The PDK used here is ASAP7 with modified .lib files: the timing, capacitance and power values were changed, while the .lef, .gds and wire RC files are unchanged. All results below are for the modified .lib, and differ from what the original PDK gives.

**src/rtl/risc_controller_if.sv**
```systemverilog
// Control bus between the instruction sequencer and the datapath:
// opcode/zero flag flow in, single-cycle control strobes flow out.
interface risc_controller_if;
  // Plain level strobes, no valid/ready handshake: each strobe is a
  // combinational decode valid for the whole cycle and acted on at the next
  // rising edge.
  logic [2:0] opcode;
  logic       is_zero;
  logic       sel;
  logic       rd;
  logic       ld_ir;
  logic       halt;
  logic       inc_pc;
  logic       ld_ac;
  logic       ld_pc;
  logic       wr;
  logic       data_e;

  modport master (
    input  opcode, is_zero,
    output sel, rd, ld_ir, halt, inc_pc, ld_ac, ld_pc, wr, data_e
  );

  modport slave (
    output opcode, is_zero,
    input  sel, rd, ld_ir, halt, inc_pc, ld_ac, ld_pc, wr, data_e
  );
endinterface

```
**src/rtl/risc_controller.sv**
```systemverilog
// Simple RISC CPU sequencer: 8-phase instruction cycle plus a sticky HALTED
// state; every control strobe is a combinational decode of the state.
module risc_controller (
  input  logic                     clk,
  input  logic                     rst,
  risc_controller_if.master        bus,
  output logic [2:0]               dbg_phase,
  output logic                     dbg_halted
);

  localparam logic [2:0] OP_HLT = 3'b000;
  localparam logic [2:0] OP_SKZ = 3'b001;
  localparam logic [2:0] OP_ADD = 3'b010;
  localparam logic [2:0] OP_AND = 3'b011;
  localparam logic [2:0] OP_XOR = 3'b100;
  localparam logic [2:0] OP_LDA = 3'b101;
  localparam logic [2:0] OP_STO = 3'b110;
  localparam logic [2:0] OP_JMP = 3'b111;

  localparam logic [2:0] PH_INST_ADDR  = 3'd0;
  localparam logic [2:0] PH_INST_FETCH = 3'd1;
  localparam logic [2:0] PH_INST_LOAD  = 3'd2;
  localparam logic [2:0] PH_IDLE       = 3'd3;
  localparam logic [2:0] PH_OP_ADDR    = 3'd4;
  localparam logic [2:0] PH_OP_FETCH   = 3'd5;
  localparam logic [2:0] PH_ALU_OP     = 3'd6;
  localparam logic [2:0] PH_STORE      = 3'd7;

  logic [2:0] phase_q, phase_n;
  logic       halted_q, halted_n;
  logic       alu_op;

  assign alu_op = (bus.opcode == OP_ADD) || (bus.opcode == OP_AND) ||
                  (bus.opcode == OP_XOR) || (bus.opcode == OP_LDA);

  always_ff @(posedge clk) begin
    if (rst) begin
      phase_q  <= PH_INST_ADDR;
      halted_q <= 1'b0;
    end else begin
      phase_q  <= phase_n;
      halted_q <= halted_n;
    end
  end

  // HLT freezes the phase register at OP_ADDR; only reset leaves HALTED.
  always_comb begin
    phase_n  = phase_q;
    halted_n = halted_q;
    if (!halted_q) begin
      if (phase_q == PH_OP_ADDR && bus.opcode == OP_HLT) begin
        halted_n = 1'b1;
      end else begin
        phase_n = phase_q + 3'd1;
      end
    end
  end

  always_comb begin
    bus.sel    = 1'b0;
    bus.rd     = 1'b0;
    bus.ld_ir  = 1'b0;
    bus.halt   = 1'b0;
    bus.inc_pc = 1'b0;
    bus.ld_ac  = 1'b0;
    bus.ld_pc  = 1'b0;
    bus.wr     = 1'b0;
    bus.data_e = 1'b0;
    if (halted_q) begin
      bus.halt = 1'b1;
    end else begin
      case (phase_q)
        PH_INST_ADDR: begin
          bus.sel = 1'b1;
        end
        PH_INST_FETCH: begin
          bus.sel = 1'b1;
          bus.rd  = 1'b1;
        end
        PH_INST_LOAD, PH_IDLE: begin
          bus.sel   = 1'b1;
          bus.rd    = 1'b1;
          bus.ld_ir = 1'b1;
        end
        PH_OP_ADDR: begin
          bus.inc_pc = 1'b1;
          bus.halt   = (bus.opcode == OP_HLT);
        end
        PH_OP_FETCH: begin
          bus.rd = alu_op;
        end
        PH_ALU_OP: begin
          // SKZ second increment: together with OP_ADDR this skips one word.
          bus.rd     = alu_op;
          bus.inc_pc = (bus.opcode == OP_SKZ) && bus.is_zero;
          bus.ld_pc  = (bus.opcode == OP_JMP);
          bus.data_e = (bus.opcode == OP_STO);
        end
        PH_STORE: begin
          bus.rd     = alu_op;
          bus.ld_ac  = alu_op;
          bus.ld_pc  = (bus.opcode == OP_JMP);
          bus.wr     = (bus.opcode == OP_STO);
          bus.data_e = (bus.opcode == OP_STO);
        end
        default: ;
      endcase
    end
  end

  assign dbg_phase  = phase_q;
  assign dbg_halted = halted_q;

endmodule

```
**src/flat_wrapper.sv**
```systemverilog
// flat-port wrapper written by rule: the top's interface ports become plain ports
module risc_controller_flat 
  (clk, rst, dbg_phase, dbg_halted, bus_opcode, bus_is_zero, bus_sel, bus_rd, bus_ld_ir, bus_halt, bus_inc_pc, bus_ld_ac, bus_ld_pc, bus_wr, bus_data_e);
  risc_controller_if bus_i ();
  input  logic clk;
  input  logic rst;
  output logic [2:0] dbg_phase;
  output logic dbg_halted;
  input wire logic [$bits(bus_i.opcode)-1:0] bus_opcode;
  input wire logic [$bits(bus_i.is_zero)-1:0] bus_is_zero;
  output wire logic [$bits(bus_i.sel)-1:0] bus_sel;
  output wire logic [$bits(bus_i.rd)-1:0] bus_rd;
  output wire logic [$bits(bus_i.ld_ir)-1:0] bus_ld_ir;
  output wire logic [$bits(bus_i.halt)-1:0] bus_halt;
  output wire logic [$bits(bus_i.inc_pc)-1:0] bus_inc_pc;
  output wire logic [$bits(bus_i.ld_ac)-1:0] bus_ld_ac;
  output wire logic [$bits(bus_i.ld_pc)-1:0] bus_ld_pc;
  output wire logic [$bits(bus_i.wr)-1:0] bus_wr;
  output wire logic [$bits(bus_i.data_e)-1:0] bus_data_e;
  assign bus_i.opcode = bus_opcode;
  assign bus_i.is_zero = bus_is_zero;
  assign bus_sel = bus_i.sel;
  assign bus_rd = bus_i.rd;
  assign bus_ld_ir = bus_i.ld_ir;
  assign bus_halt = bus_i.halt;
  assign bus_inc_pc = bus_i.inc_pc;
  assign bus_ld_ac = bus_i.ld_ac;
  assign bus_ld_pc = bus_i.ld_pc;
  assign bus_wr = bus_i.wr;
  assign bus_data_e = bus_i.data_e;
  risc_controller u_core (.clk(clk), .rst(rst), .bus(bus_i), .dbg_phase(dbg_phase), .dbg_halted(dbg_halted));
endmodule
```
**config.mk**
```make
export PLATFORM = asap7
export DESIGN_NAME = risc_controller_flat
export DESIGN_NICKNAME = d
export VERILOG_FILES = /design/src/rtl/risc_controller_if.sv /design/src/rtl/risc_controller.sv /design/src/flat_wrapper.sv
export SDC_FILE = /design/constraint.sdc
export NUM_CORES = 1
export LEC_CHECK = 0
export BC_NLDM_LIB_FILES = /design/modified/asap7sc7p5t_AO_RVT_FF_nldm_211120.lib /design/modified/asap7sc7p5t_INVBUF_RVT_FF_nldm_220122.lib /design/modified/asap7sc7p5t_OA_RVT_FF_nldm_211120.lib /design/modified/asap7sc7p5t_SIMPLE_RVT_FF_nldm_211120.lib /design/modified/asap7sc7p5t_SEQ_RVT_FF_nldm_220123.lib
export BUFFER_PORTS_ARGS = -buffer_cell BUFx2_ASAP7_75t_R
export CORE_AREA = 1 1 5.1 5.3
export CORNER = BC
export DETAILED_ROUTE_END_ITERATION = 16
export DIE_AREA = 0 0 6.1 6.3
export HOLD_SLACK_MARGIN = 3.0
export PLACE_DENSITY = 0.61
export SLEW_MARGIN = 30
export SYNTH_ARGS = -nofsm -noshare
export SYNTH_HDL_FRONTEND = slang
export SYNTH_SLANG_ARGS = --single-unit
```
**constraint.sdc**
```tcl
# times in ps, capacitances in fF
create_clock -name clk -period 90 [get_ports clk]
set_clock_uncertainty 10 [all_clocks]
set_input_delay 22.5 -clock clk [delete_from_list [all_inputs] [get_ports clk]]
set_output_delay 22.5 -clock clk [all_outputs]
set_load 10 [all_outputs]
```
**asap7_excerpts/config.mk**
```make
# Some lines of asap7/config.mk
# A value set with ?= is a default, which the design's own settings replace.
export DONT_USE_CELLS          = *x1p*_ASAP7* *xp*_ASAP7*
export DONT_USE_CELLS          += SDF* ICG*
export PLACE_DENSITY ?= 0.60
export MIN_ROUTING_LAYER       ?= M2
export MIN_CLK_ROUTING_LAYER   ?= M4
export MAX_ROUTING_LAYER       ?= M7
```
**asap7_excerpts/tech.lef**
```lef
# Some lines of asap7/lef/asap7_tech_1x_201209.lef
LAYER M1
  TYPE ROUTING ;
  DIRECTION VERTICAL ;
  PITCH 0.036 ;
  WIDTH 0.018 ;
END M1
LAYER M2
  TYPE ROUTING ;
  DIRECTION HORIZONTAL ;
  WIDTH 0.018 ;
  PITCH 0.045 0.036 ;
END M2
LAYER M3
  TYPE ROUTING ;
  DIRECTION VERTICAL ;
  PITCH 0.036 ;
  WIDTH 0.018 ;
END M3
LAYER M4
  TYPE ROUTING ;
  DIRECTION HORIZONTAL ;
  PITCH 0.048 ;
  WIDTH 0.024 ;
END M4
LAYER M5
  TYPE ROUTING ;
  DIRECTION VERTICAL ;
  PITCH 0.048 ;
  WIDTH 0.024 ;
END M5
LAYER M6
  TYPE ROUTING ;
  DIRECTION HORIZONTAL ;
  PITCH 0.064 ;
  WIDTH 0.032 ;
END M6
LAYER M7
  TYPE ROUTING ;
  DIRECTION VERTICAL ;
  PITCH 0.064 ;
  WIDTH 0.032 ;
  TYPE ROUTING ;
  DIRECTION VERTICAL ;
END M7
# Some lines of asap7/lef/asap7sc7p5t_28_R_1x_220121a.lef
SITE asap7sc7p5t
  CLASS CORE ;
  SIZE 0.054 BY 0.270 ;
END asap7sc7p5t
```
**asap7_excerpts/setRC.tcl**
```tcl
# Some lines of asap7/setRC.tcl
# Resistance in kohm and capacitance in fF, per um of wire. Final timing uses extracted values instead.
set_layer_rc -layer M2 -resistance 4.62311E-02 -capacitance 1.84542E-01
set_layer_rc -layer M3 -resistance 3.63251E-02 -capacitance 1.53955E-01
set_layer_rc -layer M4 -resistance 2.03083E-02 -capacitance 1.89434E-01
set_layer_rc -layer M5 -resistance 1.93005E-02 -capacitance 1.71593E-01
set_layer_rc -layer M6 -resistance 1.18619E-02 -capacitance 1.76146E-01
set_layer_rc -layer M7 -resistance 1.25311E-02 -capacitance 1.47030E-01
set_wire_rc -signal -resistance 3.23151E-02 -capacitance 1.73323E-01
set_wire_rc -clock -resistance 5.13971E-02 -capacitance 1.44549E-01
```
**asap7_excerpts/modified/cells.lib**
```liberty
/* modified .lib: these are not the original PDK's values */
/* Excerpt of the modified library that the flow read. Cells: for some kinds of gate, the type with
   the most instances after synthesis (run 1). Some cells of the worst setup path after synthesis
   (run 1) are included. Delay tables are given for some arcs of that path, cut to the rows and
   columns near its slews and loads. Further tables are examples, with their first few index points
   only. Units and nominal conditions, the same in each file, are given once. Everything else is
   left out. */
/* /design/modified/asap7sc7p5t_AO_RVT_FF_nldm_211120.lib (modified) */
library (asap7sc7p5t_AO_RVT_FF_nldm_211120) {
  delay_model : table_lookup;
  capacitive_load_unit (1,ff);
  leakage_power_unit : "1pW";
  time_unit : "1ps";
  voltage_unit : "1V";
  nom_voltage : 0.77;
  lu_table_template (delay_template_7x7_x1) {
    variable_1 : input_net_transition;
    variable_2 : total_output_net_capacitance;
  }
  cell (AO21x1_ASAP7_75t_R) {
    area : 0.08748;
    leakage_power () {
      value : 45.1083;
    }
    pin (Y) {
      direction : output;
      function : "(A1 * A2) + (B)";
      timing () {
        related_pin : "A1";
        timing_sense : positive_unate;
        timing_type : combinational;
        cell_rise (delay_template_7x7_x1) {
          index_1 ("5, 10");
          index_2 ("0.72, 1.44");
          values ( \
            "9.35218, 11.0775", \
            "10.0181, 11.7462" \
          );
        }
      }
    }
    pin (A1) {
      direction : input;
      capacitance : 0.533207;
      rise_capacitance : 0.533207;
      fall_capacitance : 0.525973;
    }
    pin (A2) {
      direction : input;
      capacitance : 0.545389;
      rise_capacitance : 0.545389;
      fall_capacitance : 0.545241;
    }
    pin (B) {
      direction : input;
      capacitance : 0.545638;
      rise_capacitance : 0.539063;
      fall_capacitance : 0.545638;
    }
  }
}
/* /design/modified/asap7sc7p5t_INVBUF_RVT_FF_nldm_220122.lib (modified) */
library (asap7sc7p5t_INVBUF_RVT_FF_nldm_211120) {
  lu_table_template (delay_template_7x7_x1) {
    variable_1 : input_net_transition;
    variable_2 : total_output_net_capacitance;
  }
  cell (BUFx6f_ASAP7_75t_R) {
    area : 0.1458;
    leakage_power () {
      value : 151.339;
    }
    pin (Y) {
      direction : output;
      function : "A";
      timing () {
        related_pin : "A";
        timing_sense : positive_unate;
        timing_type : combinational;
        cell_rise (delay_template_7x7_x1) {
          index_1 ("5, 10");
          index_2 ("2.88, 5.76");
          values ( \
            "9.61446, 11.0753", \
            "10.9695, 12.423" \
          );
        }
      }
    }
    pin (A) {
      direction : input;
      capacitance : 1.19984;
      rise_capacitance : 1.19984;
      fall_capacitance : 1.19666;
    }
  }
  cell (INVx1_ASAP7_75t_R) {
    area : 0.04374;
    leakage_power () {
      value : 27.3976;
    }
    pin (Y) {
      direction : output;
      function : "!A";
      timing () {
        related_pin : "A";
        timing_sense : negative_unate;
        timing_type : combinational;
        cell_fall (delay_template_7x7_x1) {
          index_1 ("10, 20");
          index_2 ("2.88, 5.76, 11.52, 23.04");
          values ( \
            "6.82182, 10.7848, 18.7534, 34.6898", \
            "8.61534, 12.7495, 20.6612, 36.6215" \
          );
        }
      }
    }
    pin (A) {
      direction : input;
      capacitance : 0.526461;
      rise_capacitance : 0.526432;
      fall_capacitance : 0.526461;
    }
  }
}
/* /design/modified/asap7sc7p5t_OA_RVT_FF_nldm_211120.lib (modified) */
library (asap7sc7p5t_OA_RVT_FF_nldm_211120) {
  lu_table_template (delay_template_7x7_x1) {
    variable_1 : input_net_transition;
    variable_2 : total_output_net_capacitance;
  }
  cell (OA21x2_ASAP7_75t_R) {
    area : 0.10206;
    leakage_power () {
      value : 68.6679;
    }
    pin (Y) {
      direction : output;
      function : "(A1 * B) + (A2 * B)";
      timing () {
        related_pin : "A1";
        timing_sense : positive_unate;
        timing_type : combinational;
        cell_rise (delay_template_7x7_x1) {
          index_1 ("5, 10");
          index_2 ("1.44, 2.88");
          values ( \
            "11.6773, 13.5666", \
            "12.7684, 14.6582" \
          );
        }
      }
    }
    pin (A1) {
      direction : input;
      capacitance : 0.488502;
      rise_capacitance : 0.481995;
      fall_capacitance : 0.488502;
    }
    pin (A2) {
      direction : input;
      capacitance : 0.512307;
      rise_capacitance : 0.512307;
      fall_capacitance : 0.512253;
    }
    pin (B) {
      direction : input;
      capacitance : 0.502694;
      rise_capacitance : 0.502694;
      fall_capacitance : 0.497109;
    }
  }
}
/* /design/modified/asap7sc7p5t_SIMPLE_RVT_FF_nldm_211120.lib (modified) */
library (asap7sc7p5t_SIMPLE_RVT_FF_nldm_250407) {
  lu_table_template (delay_template_7x7) {
    variable_1 : input_net_transition;
    variable_2 : total_output_net_capacitance;
  }
  power_lut_template (power_template_7x7) {
    variable_1 : input_transition_time;
    variable_2 : total_output_net_capacitance;
  }
  cell (AND3x1_ASAP7_75t_R) {
    area : 0.08748;
    cell_leakage_power : 34.1756;
    leakage_power () {
      value : 34.1756;
    }
    pin (Y) {
      direction : output;
      function : "(A * B * C)";
      timing () {
        related_pin : "A";
        timing_sense : positive_unate;
        timing_type : combinational;
        cell_rise (delay_template_7x7) {
          index_1 ("5, 10");
          index_2 ("0.72, 1.44");
          values ( \
            "8.81892, 10.2522", \
            "9.52199, 10.9473" \
          );
        }
      }
      internal_power () {
        related_pin : "C";
        rise_power (power_template_7x7) {
          index_1 ("5, 10, 20");
          index_2 ("0.72, 1.44");
          values ( \
            "0.37661, 0.386837", \
            "0.365505, 0.375622", \
            "0.355202, 0.36182" \
          );
        }
      }
    }
    pin (A) {
      direction : input;
      capacitance : 0.535724;
      rise_capacitance : 0.534986;
      fall_capacitance : 0.535724;
    }
    pin (B) {
      direction : input;
      capacitance : 0.502207;
      rise_capacitance : 0.502207;
      fall_capacitance : 0.493046;
    }
    pin (C) {
      direction : input;
      capacitance : 0.529242;
      rise_capacitance : 0.529242;
      fall_capacitance : 0.519452;
    }
  }
  cell (NAND2x1_ASAP7_75t_R) {
    area : 0.08748;
    cell_leakage_power : 62.0694;
    leakage_power () {
      value : 62.0694;
    }
    pin (Y) {
      direction : output;
      function : "(!A) + (!B)";
      timing () {
        related_pin : "A";
        timing_sense : negative_unate;
        timing_type : combinational;
        cell_rise (delay_template_7x7) {
          index_1 ("5, 10, 20");
          index_2 ("0.72, 1.44, 2.88");
          values ( \
            "7.98759, 10.0499, 14.0588", \
            "9.6758, 11.7504, 15.7866", \
            "12.6631, 15.1316, 19.3269" \
          );
        }
      }
      internal_power () {
        related_pin : "B";
        rise_power (power_template_7x7) {
          index_1 ("5, 10, 20");
          index_2 ("0.72, 1.44");
          values ( \
            "0.295251, 0.322805", \
            "0.269286, 0.293192", \
            "0.260107, 0.274408" \
          );
        }
      }
    }
    pin (A) {
      direction : input;
      capacitance : 1.17609;
      rise_capacitance : 1.17609;
      fall_capacitance : 1.13939;
    }
    pin (B) {
      direction : input;
      capacitance : 1.1778;
      rise_capacitance : 1.17604;
      fall_capacitance : 1.1778;
    }
  }
  cell (NOR2x1_ASAP7_75t_R) {
    area : 0.08748;
    cell_leakage_power : 20.6428;
    leakage_power () {
      value : 20.6428;
    }
    pin (Y) {
      direction : output;
      function : "(!A * !B)";
      timing () {
        related_pin : "B";
        timing_sense : negative_unate;
        timing_type : combinational;
        cell_rise (delay_template_7x7) {
          index_1 ("5, 10");
          index_2 ("2.88, 5.76, 11.52");
          values ( \
            "10.8997, 17.8083, 31.5134", \
            "12.3185, 19.253, 32.9831" \
          );
        }
      }
    }
    pin (A) {
      direction : input;
      capacitance : 1.05676;
      rise_capacitance : 1.02117;
      fall_capacitance : 1.05676;
    }
    pin (B) {
      direction : input;
      capacitance : 1.07106;
      rise_capacitance : 1.07106;
      fall_capacitance : 1.06916;
    }
  }
  cell (OR3x1_ASAP7_75t_R) {
    area : 0.08748;
    pin (Y) {
      direction : output;
      function : "(A) + (B) + (C)";
      timing () {
        related_pin : "C";
        timing_sense : positive_unate;
        timing_type : combinational;
        cell_fall (delay_template_7x7) {
          index_1 ("20, 40");
          index_2 ("0.72, 1.44");
          values ( \
            "16.3047, 18.1693", \
            "18.167, 20.0932" \
          );
        }
      }
    }
    pin (A) {
      direction : input;
      capacitance : 0.503345;
      rise_capacitance : 0.503345;
      fall_capacitance : 0.5024;
    }
    pin (B) {
      direction : input;
      capacitance : 0.472154;
      rise_capacitance : 0.463124;
      fall_capacitance : 0.472154;
    }
    pin (C) {
      direction : input;
      capacitance : 0.497626;
      rise_capacitance : 0.487536;
      fall_capacitance : 0.497626;
    }
  }
  cell (OR5x1_ASAP7_75t_R) {
    area : 0.11664;
    cell_leakage_power : 26.6208;
    leakage_power () {
      value : 26.6208;
    }
    pin (Y) {
      direction : output;
      function : "(A) + (B) + (C) + (D) + (E)";
    }
    pin (A) {
      direction : input;
      capacitance : 0.436852;
      rise_capacitance : 0.436852;
      fall_capacitance : 0.435386;
    }
    pin (B) {
      direction : input;
      capacitance : 0.402308;
      rise_capacitance : 0.393535;
      fall_capacitance : 0.402308;
    }
    pin (C) {
      direction : input;
      capacitance : 0.400765;
      rise_capacitance : 0.391566;
      fall_capacitance : 0.400765;
    }
    pin (D) {
      direction : input;
      capacitance : 0.401078;
      rise_capacitance : 0.391164;
      fall_capacitance : 0.401078;
    }
    pin (E) {
      direction : input;
      capacitance : 0.43247;
      rise_capacitance : 0.421925;
      fall_capacitance : 0.43247;
    }
  }
  cell (XNOR2x2_ASAP7_75t_R) {
    area : 0.16038;
    cell_leakage_power : 72.5516;
    leakage_power () {
      value : 72.5516;
    }
    pin (Y) {
      direction : output;
      function : "(A * B) + (!A * !B)";
      timing () {
        related_pin : "A";
        timing_sense : non_unate;
        timing_type : combinational;
        cell_rise (delay_template_7x7) {
          index_1 ("5, 10");
          index_2 ("1.44, 2.88, 5.76");
          values ( \
            "21.3574, 23.6928, 27.8857", \
            "22.5474, 24.8884, 29.0771" \
          );
        }
      }
    }
    pin (A) {
      direction : input;
      capacitance : 0.887437;
      rise_capacitance : 0.882181;
      fall_capacitance : 0.887437;
    }
    pin (B) {
      direction : input;
      capacitance : 0.831759;
      rise_capacitance : 0.831759;
      fall_capacitance : 0.752938;
    }
  }
}
/* /design/modified/asap7sc7p5t_SEQ_RVT_FF_nldm_220123.lib (modified) */
library (asap7sc7p5t_SEQ_RVT_FF_nldm_220123) {
  lu_table_template (delay_template_7x7) {
    variable_1 : input_net_transition;
    variable_2 : total_output_net_capacitance;
  }
  power_lut_template (passive_power_template_7x1) {
    variable_1 : input_transition_time;
  }
  cell (DFFHQNx1_ASAP7_75t_R) {
    area : 0.2916;
    leakage_power () {
      value : 69.3211;
    }
    pin (QN) {
      direction : output;
      function : "IQN";
      timing () {
        related_pin : "CLK";
        timing_sense : non_unate;
        timing_type : rising_edge;
        cell_rise (delay_template_7x7) {
          index_1 ("5, 10, 20");
          index_2 ("2.88, 5.76, 11.52");
          values ( \
            "24.6691, 29.9567, 39.2125", \
            "25.5619, 30.8614, 40.1248", \
            "27.069, 32.3575, 41.6126" \
          );
        }
      }
    }
    pin (CLK) {
      direction : input;
      capacitance : 0.459369;
      rise_capacitance : 0.455355;
      fall_capacitance : 0.459369;
      internal_power () {
        when : "(!D * !QN)";
        fall_power (passive_power_template_7x1) {
          index_1 ("5, 10, 20");
          values ( \
            "0.649645, 0.644401, 0.639734" \
          );
        }
      }
    }
    pin (D) {
      direction : input;
      capacitance : 0.546788;
      rise_capacitance : 0.546788;
      fall_capacitance : 0.544945;
    }
    ff (IQN,IQNN) {
      clocked_on : "CLK";
      next_state : "!D";
    }
  }
}
```
# results with the modified .lib
Use of the excerpt's cells after synthesis (run 1):

Instances and area
* DFFHQNx1: number 4, area 1.166 µm²
* AND3x1: number 4, area 0.350 µm²
* NAND2x1: number 4, area 0.350 µm²
* INVx1: number 4, area 0.175 µm²
* NOR2x1: number 3, area 0.262 µm²
* XNOR2x2: number 2, area 0.321 µm²
* OR5x1: number 2, area 0.233 µm²
* AO21x1: number 2, area 0.175 µm²
* OR3x1: number 2, area 0.175 µm²
* BUFx6f: number 1, area 0.146 µm²
* OA21x2: number 1, area 0.102 µm²
* types not in the excerpt (11): number 12, area 1.268 µm²
* all cells: number 41, area 4.724 µm²

Slew, load and delay along the worst setup path after synthesis (run 1):

OpenSTA, ideal clock, no wires.

* kind: register -> output
* launch clock arrival: 0.0 ps

Arcs
* DFFHQNx1: pins CLK->QN, edge in and out rise->rise, slew at the input 0.0 ps, fanout 5, load capacitance 4.04 fF, cell delay 25.9 ps, output arrival 25.9 ps
* INVx1: pins A->Y, edge in and out rise->fall, slew at the input 18.8 ps, fanout 4, load capacitance 11.46 fF, cell delay 20.3 ps, output arrival 46.3 ps
* OR3x1: pins C->Y, edge in and out fall->fall, slew at the input 34.5 ps, fanout 1, load capacitance 1.07 fF, cell delay 18.6 ps, output arrival 64.8 ps
* NOR2x1: pins B->Y, edge in and out fall->rise, slew at the input 7.8 ps, fanout 1, load capacitance 10.00 fF, cell delay 28.7 ps, output arrival 93.6 ps

* data arrival time: 93.6 ps
* required time: 57.5 ps
* path slack: -36.1 ps

# results with the modified .lib
==> flow_summary.json, run 1 <==
{
  "worstPathCellList": "NAND2x1, OR4x2, NAND2x2, BUFx6f",
  "vias_per_cell": 4.85,
  "synth-warning-count": 1,
  "arrival_ps": 108,
  "vdd_drop_max_mv": 10.0,
  "final_area_um2": 12.1,
  "synthArstFlopShare": 0,
  "final_core_util": 0.740,
  "grt_pass1_vias": 541,
  "route.detailed.drc": 0,
  "worstMarginPinSlew_ps": 20.7,
  "critical_path.startpoint": "u_core.dbg_phase[1]$_SDFFE_PP0P_",
  "fillCellCount": 73,
  "syn_inst": 41,
  "path_max_fanout": 4,
  "num_vias": 563,
  "crit_end": "bus_halt",
  "synth_top_flop_cell": "DFFHQNx1",
  "start_util": 0.288,
  "drv_slew": 0,
  "die_h_um": 6.30,
  "ys_top_cells_by_count": "AND3x1, DFFHQNx1, INVx1, NAND2x1, NOR2x1",
  "r2r_cells": 7,
  "cp_top_family": "simple AND/OR/NAND/NOR gates",
  "power_w": 0.000361,
  "cpPeakStageDelay_ps": 26,
  "routed_wl_um": 165,
  "p_leak_nw": 6.57,
  "fmax_mhz": 7140,
  "path_buf_inv": 1,
  "timing.rr.end": "u_core.dbg_phase[2]$_SDFFE_PP0P_",
  "dieArea_um2": 38.4,
  "coreArea_um2": 16.4,
  "ff2ff_setup_slack_ps": -22,
  "overflow": 0,
  "min_period_ps": 140,
  "crit_path_start_kind": "flip-flop",
  "clockRootBuffer": "BUFx2",
  "yosys-top-cells-area": "DFFHQNx1, AND3x1, NAND2x1, XNOR2x2, NOR2x1",
  "first_iter_violations": 14,
  "grt_max_degree": 6,
  "r2r_start": "u_core.dbg_phase[1]$_SDFFE_PP0P_",
  "antenna_left": 0,
  "drive_above_1_share": 0.767,
  "ys_types": 22,
  "cts_max_level": 1,
  "status": "finished with violations",
  "clock_sinks": 4,
  "clock_latency_ps": 22,
  "numPortBuffers": 18,
  "finalHoldViolations": 0,
  "synth_nets": 47,
  "num_rows": 15,
  "setup_viol": 17,
  "violations": "setup timing",
  "power.density_mw_per_mm2": 29800,
  "path_clk_slew_ps": 8,
  "die_w_um": 6.10,
  "synth_area_per_cell_um2": 0.115,
  "required_ps": 58,
  "cts_tree": "built",
  "seqCellArea_um2": 1.20,
  "cts_buffers": 3,
  "ys_seq_elements": 4,
  "wl_per_cell_um": 1.42,
  "setup_ws_ps": -50.0,
  "place_inst": 98,
  "grt_pass1_wl_um": 243,
  "placed_area_um2": 8.15,
  "synth_top_area_frac": 0.247,
  "grt.total_usage": 0.0504,
  "path_class": "flip-flop to output pin",
  "maxCapViolCount": 0,
  "gp_congestion": 0.462,
  "end_kind": "output pin",
  "relSlewSlack": 0.935,
  "path_depth": 4,
  "crit_slowest_cell": "DFFHQNx1",
  "drtPass1Iterations": 2,
  "num_antenna_cells": 0,
  "cts_buffer_depth": 2,
  "fin_nets": 93,
  "ios": 19,
  "area_delta_synth_final_pct": 157,
  "multiInputGateArea_um2": 3.38,
  "synth_area_um2": 4.72,
  "rsz0062_at_grt": "yes",
  "hp-class": "input pin to flip-flop",
  "dp_hpwl_um": 102,
  "seq_area_frac_synth": 0.247,
  "timing.final.crit_share": 1.56,
  "yosysTopAreaCell": "DFFHQNx1",
  "final_cells": 116
}
flip-flops by register name, indices dropped and copies added (netlist names):
register / count
u_core.dbg_halted: 1
u_core.dbg_phase: 3
worst min-delay path: stages:
cell     delay [ps]
BUFx2             8
BUFx2            11
AOI21x1           4
timing repair:
| action | CTS | global route |
|---|---|---|
| pin swaps | 11 | 2 |
| hold endpoints to repair | 1 | 0 |
| setup buffers | 9 | 4 |
| hold buffers | 1 | 0 |
| endpoints found under the setup margin | 15 | 17 |
| resized for setup | 61 | 7 |
cells in the final DEF, fill, tap and decap left out:
cell type / count
AND2x4: 2
OR5x1: 2
DFFHQNx2: 2
BUFx3: 12
AND3x1: 4
NAND2x2: 1
INVx6: 2
AND5x1: 1
OR4x2: 1
OR2x2: 1
OR3x2: 1
XNOR2x2: 2
NOR2x1: 1
OR3x1: 1
INVx3: 2
BUFx2: 8
OA21x2: 1
NOR3x2: 1
BUFx4f: 2
AND4x2: 1
DFFHQNx1: 2
BUFx12f: 6
INVx1: 2
NAND2x1: 4
NOR2x2: 2
AO21x1: 2
AOI21x1: 1
BUFx6f: 19
power breakdown:
| group | total (W) | internal (W) | leakage [nW] | switching (W) |
|---|---|---|---|---|
| clock | 0.0000898 | 0.0000600 | 0.101 | 0.0000298 |
| sequential | 0.0000715 | 0.0000661 | 0.335 | 0.00000549 |
| combinational | 0.000200 | 0.000114 | 6.13 | 0.0000856 |
cell families (layout without fill, tap and decap cells):
family	after synthesis	in the layout	synth area share
buf+inv	8	53	0.117
flops	4	4	0.247
xor+xnor	2	2	0.0679
compound gates	4	4	0.0833
simple gates	23	23	0.485
how the worst min path moves through the flow:
stage | from | to | slack (ps) | cells past startpoint
after floorplan | rst | u_core.dbg_halted$_SDFF_PP0_ | 10 | 1
after global routing | rst | u_core.dbg_halted$_SDFF_PP0_ | 10 | 3
after global placement | rst | u_core.dbg_halted$_SDFF_PP0_ | 22 | 2
after detailed placement | rst | u_core.dbg_halted$_SDFF_PP0_ | 22 | 2
after CTS | rst | u_core.dbg_halted$_SDFF_PP0_ | 10 | 3
final | rst | u_core.dbg_halted$_SDFF_PP0_ | 10 | 3
metal layers:
layer / track usage / vias up / wire [um]
M7: 0 / - / 0
M6: 0 / 0 / 0
M5: 0.0261 / 0 / 8
M4: 0.0172 / 11 / 12
M3: 0.0993 / 37 / 90
M2: 0.104 / 288 / 54
M1: - / 227 / -
layout make-up:
cell class / instances / area share
Timing Repair Buffer: 43 / 0.488
Sequential cell: 4 / 0.0986
Inverter: 6 / 0.0385
Clock buffer: 4 / 0.0240
Multi-Input combinational cell: 29 / 0.279
Tap cell: 30 / 0.0721
through the flow:
stage               setup slack [ps]  hold WS [ps]  setup TNS (ps)
CTS                            -48.5          10.4            -501
finish                         -50.0          9.93            -562
floorplan                      -26.3          9.98            -163
global route                   -53.5          9.83            -605
detailed placement             -49.5          22.3            -378
global placement               -49.3          21.7            -375
(Power assumes the default switching activity.)
==> run 2: changes to the inputs <==
Settings changed: REMOVE_ABC_BUFFERS set to 1.
# results with the modified .lib
==> run 2 against run 1 <==
The flow still finishes with violations (setup timing). Flip-flop and latch count unchanged. Cell count decreased by 2.6%. Utilization decreased by 2.9 points. Sequential share of layout area increased by 0.41 points. Critical path type unchanged. Combinational power decreased by 4%. Critical endpoint unchanged. Sequential power decreased by 1%. Critical path depth unchanged. Die area unchanged. Setup slack improved by 4.5 ps.
==> flow_summary.json, run 2 (same netlist as run 1, synthesis figures left out) <==
{
  "status": "finished with violations",
  "violations": "setup timing",
  "cp_top_family": "simple AND/OR/NAND/NOR gates",
  "hp-class": "input pin to flip-flop",
  "cpPeakStageDelay_ps": 26,
  "gp_congestion": 0.458,
  "setup_viol": 17,
  "num_rows": 15,
  "die_w_um": 6.10,
  "comb_power_share": 0.578,
  "end_kind": "output pin",
  "worstMarginPinSlew_ps": 17.8,
  "start_util": 0.288,
  "fmax_mhz": 7380,
  "grt_max_degree": 8,
  "p_seq_frac": 0.211,
  "power.switching_w": 0.000112,
  "setup_ws_ps": -45.5,
  "first_iter_violations": 4,
  "holdWs_ps": 10.3,
  "largest_reg_flops": 3,
  "grt_pass1_wl_um": 265,
  "cts_tree": "built",
  "grt.total_usage": 0.0571,
  "power_w": 0.000334,
  "worstPathCellList": "NAND2x1, OR4x2, NAND2x2, BUFx6f",
  "cts_buffers": 3,
  "clock_sinks": 4,
  "vdd_drop_max_mv": 6.36,
  "maxCapViolCount": 0,
  "wl_m3_um": 96,
  "m4_length_um": 16,
  "vias_per_cell": 4.93,
  "cts_buffer_depth": 2,
  "relSlewSlack": 0.944,
  "routed_wl_um": 174,
  "coreArea_um2": 16.4,
  "internal-power_w": 0.000221,
  "overflow": 0,
  "path_max_fanout": 2,
  "antenna_left": 0,
  "crit_path_start_kind": "flip-flop",
  "path_class": "flip-flop to output pin",
  "finalHoldViolations": 0,
  "fin_tns_setup_ps": -477,
  "dpl_worst_slack_ps": -46.6,
  "num_vias": 557,
  "area_delta_synth_final_pct": 147,
  "path_buf_inv": 1,
  "drt-m2-wl_um": 57,
  "dp_hpwl_um": 96.2,
  "arrival_ps": 103,
  "crit_slowest_cell": "OR4x2",
  "cts_max_level": 1,
  "power.density_mw_per_mm2": 28700,
  "grt_pass1_vias": 542,
  "path_clk_slew_ps": 6,
  "wl_per_cell_um": 1.54,
  "min_period_ps": 136,
  "die_h_um": 6.30,
  "dieArea_um2": 38.4,
  "clock_latency_ps": 21,
  "final_cell_mix": "BUFx6f, BUFx3, BUFx2, BUFx12f",
  "p_leak_nw": 6.11,
  "fin_nets": 91,
  "required_ps": 58,
  "rsz0062_at_grt": "yes",
  "swShare": 0.337,
  "drv_slew": 0,
  "numPortBuffers": 18,
  "ios": 19,
  "num_antenna_cells": 0,
  "clockRootBuffer": "BUFx2",
  "final_common_cell": "BUFx6f",
  "route.detailed.drc": 0,
  "fillCellCount": 66,
  "timing.final.crit_share": 1.51,
  "drive_above_1_share": 0.723,
  "power.share.clock": 0.211,
  "drtPass1Iterations": 2
}
## run 2: cell count changes in the layout (fill, tap and decap cells not counted), sizes merged
cell,change
BUF,-3
## run 2: power groups by stage
| stage | registers, W | logic (W) | clock network, W |
|---|---|---|---|
| floorplan | 0.0000728 | 0.0000712 | 0 |
| global placement | 0.0000705 | 0.000113 | 0 |
| detailed placement | 0.0000705 | 0.000113 | 0 |
| CTS | 0.0000703 | 0.000183 | 0.0000692 |
| global route | 0.0000707 | 0.000197 | 0.0000737 |
| finish | 0.0000705 | 0.000193 | 0.0000704 |
## run 2: area by class of cell
class | count | area, um^2 | area share
inverters | 6 | 0.379 | 0.0325
flip-flops and latches | 4 | 1.20 | 0.103
repair buffers | 41 | 5.74 | 0.493
clock buffers | 3 | 0.219 | 0.0188
well taps | 30 | 0.875 | 0.0751
multi-input cells | 29 | 3.24 | 0.278
## run 2: path summary, 6_finish.rpt
path | from | endpoint | slack (ps) | depth (start not counted)
worst max-delay path | u_core.dbg_phase[0]$_SDFFE_PP0P_ | bus_halt | -46 | 4
worst min-delay path | rst | u_core.dbg_halted$_SDFF_PP0_ | 10 | 3
worst max register to register | u_core.dbg_phase[1]$_SDFFE_PP0P_ | u_core.dbg_phase[0]$_SDFFE_PP0P_ | -8 | 6
worst min register to register | u_core.dbg_phase[2]$_SDFFE_PP0P_ | u_core.dbg_phase[0]$_SDFFE_PP0P_ | 38 | 2
## run 2: worst reg2reg max path, delay by kind of cell, from the launching register on
family                 cells  stage delay, ps
buffers and inverters      4              37
and+or+nand+nor            2              26
DFF                        1              23
## run 2: timing repair
action	4_1_cts	5_1_grt
hold buffers	1	0
endpoints found under the setup margin	16	17
gates cloned	0	0
endpoints found under the hold margin	1	0
pin swaps	14	4
setup buffers	9	4
resized for setup	75	4
## run 2: through the flow
stage / instances / utilization / cell area, um^2
floorplan: 39 / - / 4.49
global placement: 98 / 0.466 / 7.64
detailed placement: 98 / 0.466 / 7.64
CTS: 111 / 0.689 / 11.3
global route: 113 / 0.710 / 11.6
finish: 113 / 0.710 / 11.6
## run 2: layer usage
layer | share of wire | GRT usage
M2 | 0.33 | 0.101
M3 | 0.55 | 0.129
M4 | 0.092 | 0.0264
M5 | 0.017 | 0.0174
M6 | 0 | 0
M7 | 0 | 0
==> run 3: changes to the inputs <==
Settings changed: PLACE_DENSITY 0.61 to 0.59.
# results with the modified .lib
==> run 3 against run 2 <==
The flow still finishes with violations (setup timing). Highest routed layer unchanged. Count of clock-buffer cells in the layout unchanged. Sequential share of layout area increased by 0.62 points. Cell count decreased by 2.7%. Critical endpoint is now bus_wr. Non-clock buffer count decreased by 3. First-iteration DRC count decreased by 100%. Cell area decreased by 6.9%. Via count decreased by 1.1%. Sequential power about the same. Power decreased by 4.8%. Fmax decreased by 0.14%. Critical path depth unchanged.
==> flow_summary.json, run 3 (same netlist as run 1, synthesis figures left out) <==
{
  "numPortBuffers": 18,
  "arrival_ps": 103,
  "r2r_start": "u_core.dbg_halted$_SDFF_PP0_",
  "fillCellCount": 81,
  "power.share.clock": 0.221,
  "worstPathCellList": "BUFx3, OR5x1, NOR2x1, BUFx6f",
  "vias_per_cell": 5.01,
  "cts_max_level": 1,
  "wl_per_cell_um": 1.28,
  "area_delta_synth_final_pct": 130,
  "clock_latency_ps": 21,
  "setup_viol": 17,
  "grt_pass1_vias": 543,
  "power.density_mw_per_mm2": 29300,
  "p_leak_nw": 5.48,
  "die_h_um": 6.30,
  "num_vias": 551,
  "path_max_fanout": 3,
  "comb_power_share": 0.557,
  "path_clk_slew_ps": 6,
  "cts_buffer_depth": 2,
  "drt-m2-wl_um": 44,
  "route.detailed.drc": 0,
  "cts_tree": "built",
  "internal-power_w": 0.000211,
  "grt_max_degree": 8,
  "final_common_cell": "BUFx6f",
  "hp-class": "input pin to flip-flop",
  "clock_sinks": 4,
  "num_antenna_cells": 0,
  "final_cell_mix": "BUFx6f, BUFx3, BUFx2",
  "path_class": "flip-flop to output pin",
  "gp_congestion": 0.496,
  "cpPeakStageDelay_ps": 22,
  "m4_length_um": 17,
  "num_rows": 15,
  "dieArea_um2": 38.4,
  "timing.final.crit_share": 1.51,
  "hold_path.startpoint": "rst",
  "relSlewSlack": 0.941,
  "start_util": 0.288,
  "overflow": 0,
  "cts_buffers": 3,
  "power_w": 0.000318,
  "worstMarginPinSlew_ps": 18.9,
  "multiInputGateArea_um2": 3.00,
  "coreArea_um2": 16.4,
  "ios": 19,
  "status": "finished with violations",
  "drv_slew": 0,
  "final_cells": 110,
  "power.switching_w": 0.000107,
  "maxCapViolCount": 0,
  "first_iter_violations": 0,
  "violations": "setup timing",
  "cp_top_family": "simple AND/OR/NAND/NOR gates",
  "drive_above_1_share": 0.688,
  "crit_path_start_kind": "flip-flop",
  "wl_m3_um": 69,
  "fmax_mhz": 7370,
  "largest_reg_flops": 3,
  "die_w_um": 6.10,
  "drtPass1Iterations": 1,
  "grt_pass1_wl_um": 233,
  "fin_nets": 88,
  "crit_slowest_cell": "DFFHQNx1",
  "critical_path.startpoint": "u_core.dbg_phase[1]$_SDFFE_PP0P_",
  "clockRootBuffer": "BUFx2",
  "grt.total_usage": 0.0494,
  "finalHoldViolations": 0,
  "vdd_drop_max_mv": 8.78,
  "end_kind": "output pin",
  "place_inst": 96,
  "setup_ws_ps": -45.7,
  "path_buf_inv": 2,
  "dp_hpwl_um": 94.3,
  "p_seq_frac": 0.222,
  "seqCellArea_um2": 1.18,
  "swShare": 0.336,
  "required_ps": 58,
  "rsz0062_at_grt": "yes",
  "routed_wl_um": 141,
  "min_period_ps": 136,
  "antenna_left": 0
}
[run 3: area by class of cell]
cell class | instances | share of cell area
repair buffers | 38 | 0.478
multi-input cells | 29 | 0.277
flip-flops and latches | 4 | 0.109
well taps | 30 | 0.0806
inverters | 6 | 0.0349
clock buffers | 3 | 0.0202
[run 3: final timing paths]
path / slack (ps) / cells past startpoint / to
worst max-delay path: -46 / 4 / bus_wr
worst min-delay path: 9 / 3 / u_core.dbg_halted$_SDFF_PP0_
worst max register to register: -19 / 5 / u_core.dbg_phase[0]$_SDFFE_PP0P_
worst min register to register: 36 / 3 / u_core.dbg_phase[0]$_SDFFE_PP0P_
[run 3: repair_timing]
action / CTS / global route
endpoints found under the hold margin: 1 / 0
hold buffers: 1 / 0
pin swaps: 12 / 3
resized for setup: 62 / 4
setup buffers: 8 / 3
endpoints found under the setup margin: 16 / 17
[run 3: routing by layer]
metal,track usage,share of wire,vias up
M6,0,0,0
M7,0,0,-
M2,0.0847,0.31,278
M3,0.0976,0.49,36
M1,-,-,218
M5,0.0272,0.071,0
M4,0.0333,0.12,19
[run 3: power by group through the flow]
stage	logic, W	clock network, W	registers, W
floorplan	0.0000712	0	0.0000728
global placement	0.000112	0	0.0000708
detailed placement	0.000112	0	0.0000707
CTS	0.000167	0.0000706	0.0000704
global route	0.000181	0.0000755	0.0000708
finish	0.000177	0.0000704	0.0000705
[run 3: metrics by stage]
stage / hold slack, ps / util / instance area [um^2] / TNS [ps] / setup WS [ps]
after floorplan: 9.98 / - / 4.49 / -226 / -38.9
after global placement: 21.6 / 0.455 / 7.46 / -361 / -46.7
after detailed placement: 21.6 / 0.455 / 7.46 / -362 / -47.0
after CTS: 8.94 / 0.634 / 10.4 / -443 / -45.5
after global routing: 8.76 / 0.661 / 10.8 / -524 / -48.7
final: 9.20 / 0.661 / 10.8 / -483 / -45.7
[run 3: worst reg2reg max path: cells and delay by family, from the launching register on]
family                 cells  stage delay [ps]
buffers and inverters      3               37
flip-flops                 1               25
AND/OR/NAND/NOR            1                9
XOR/XNOR                   1               21
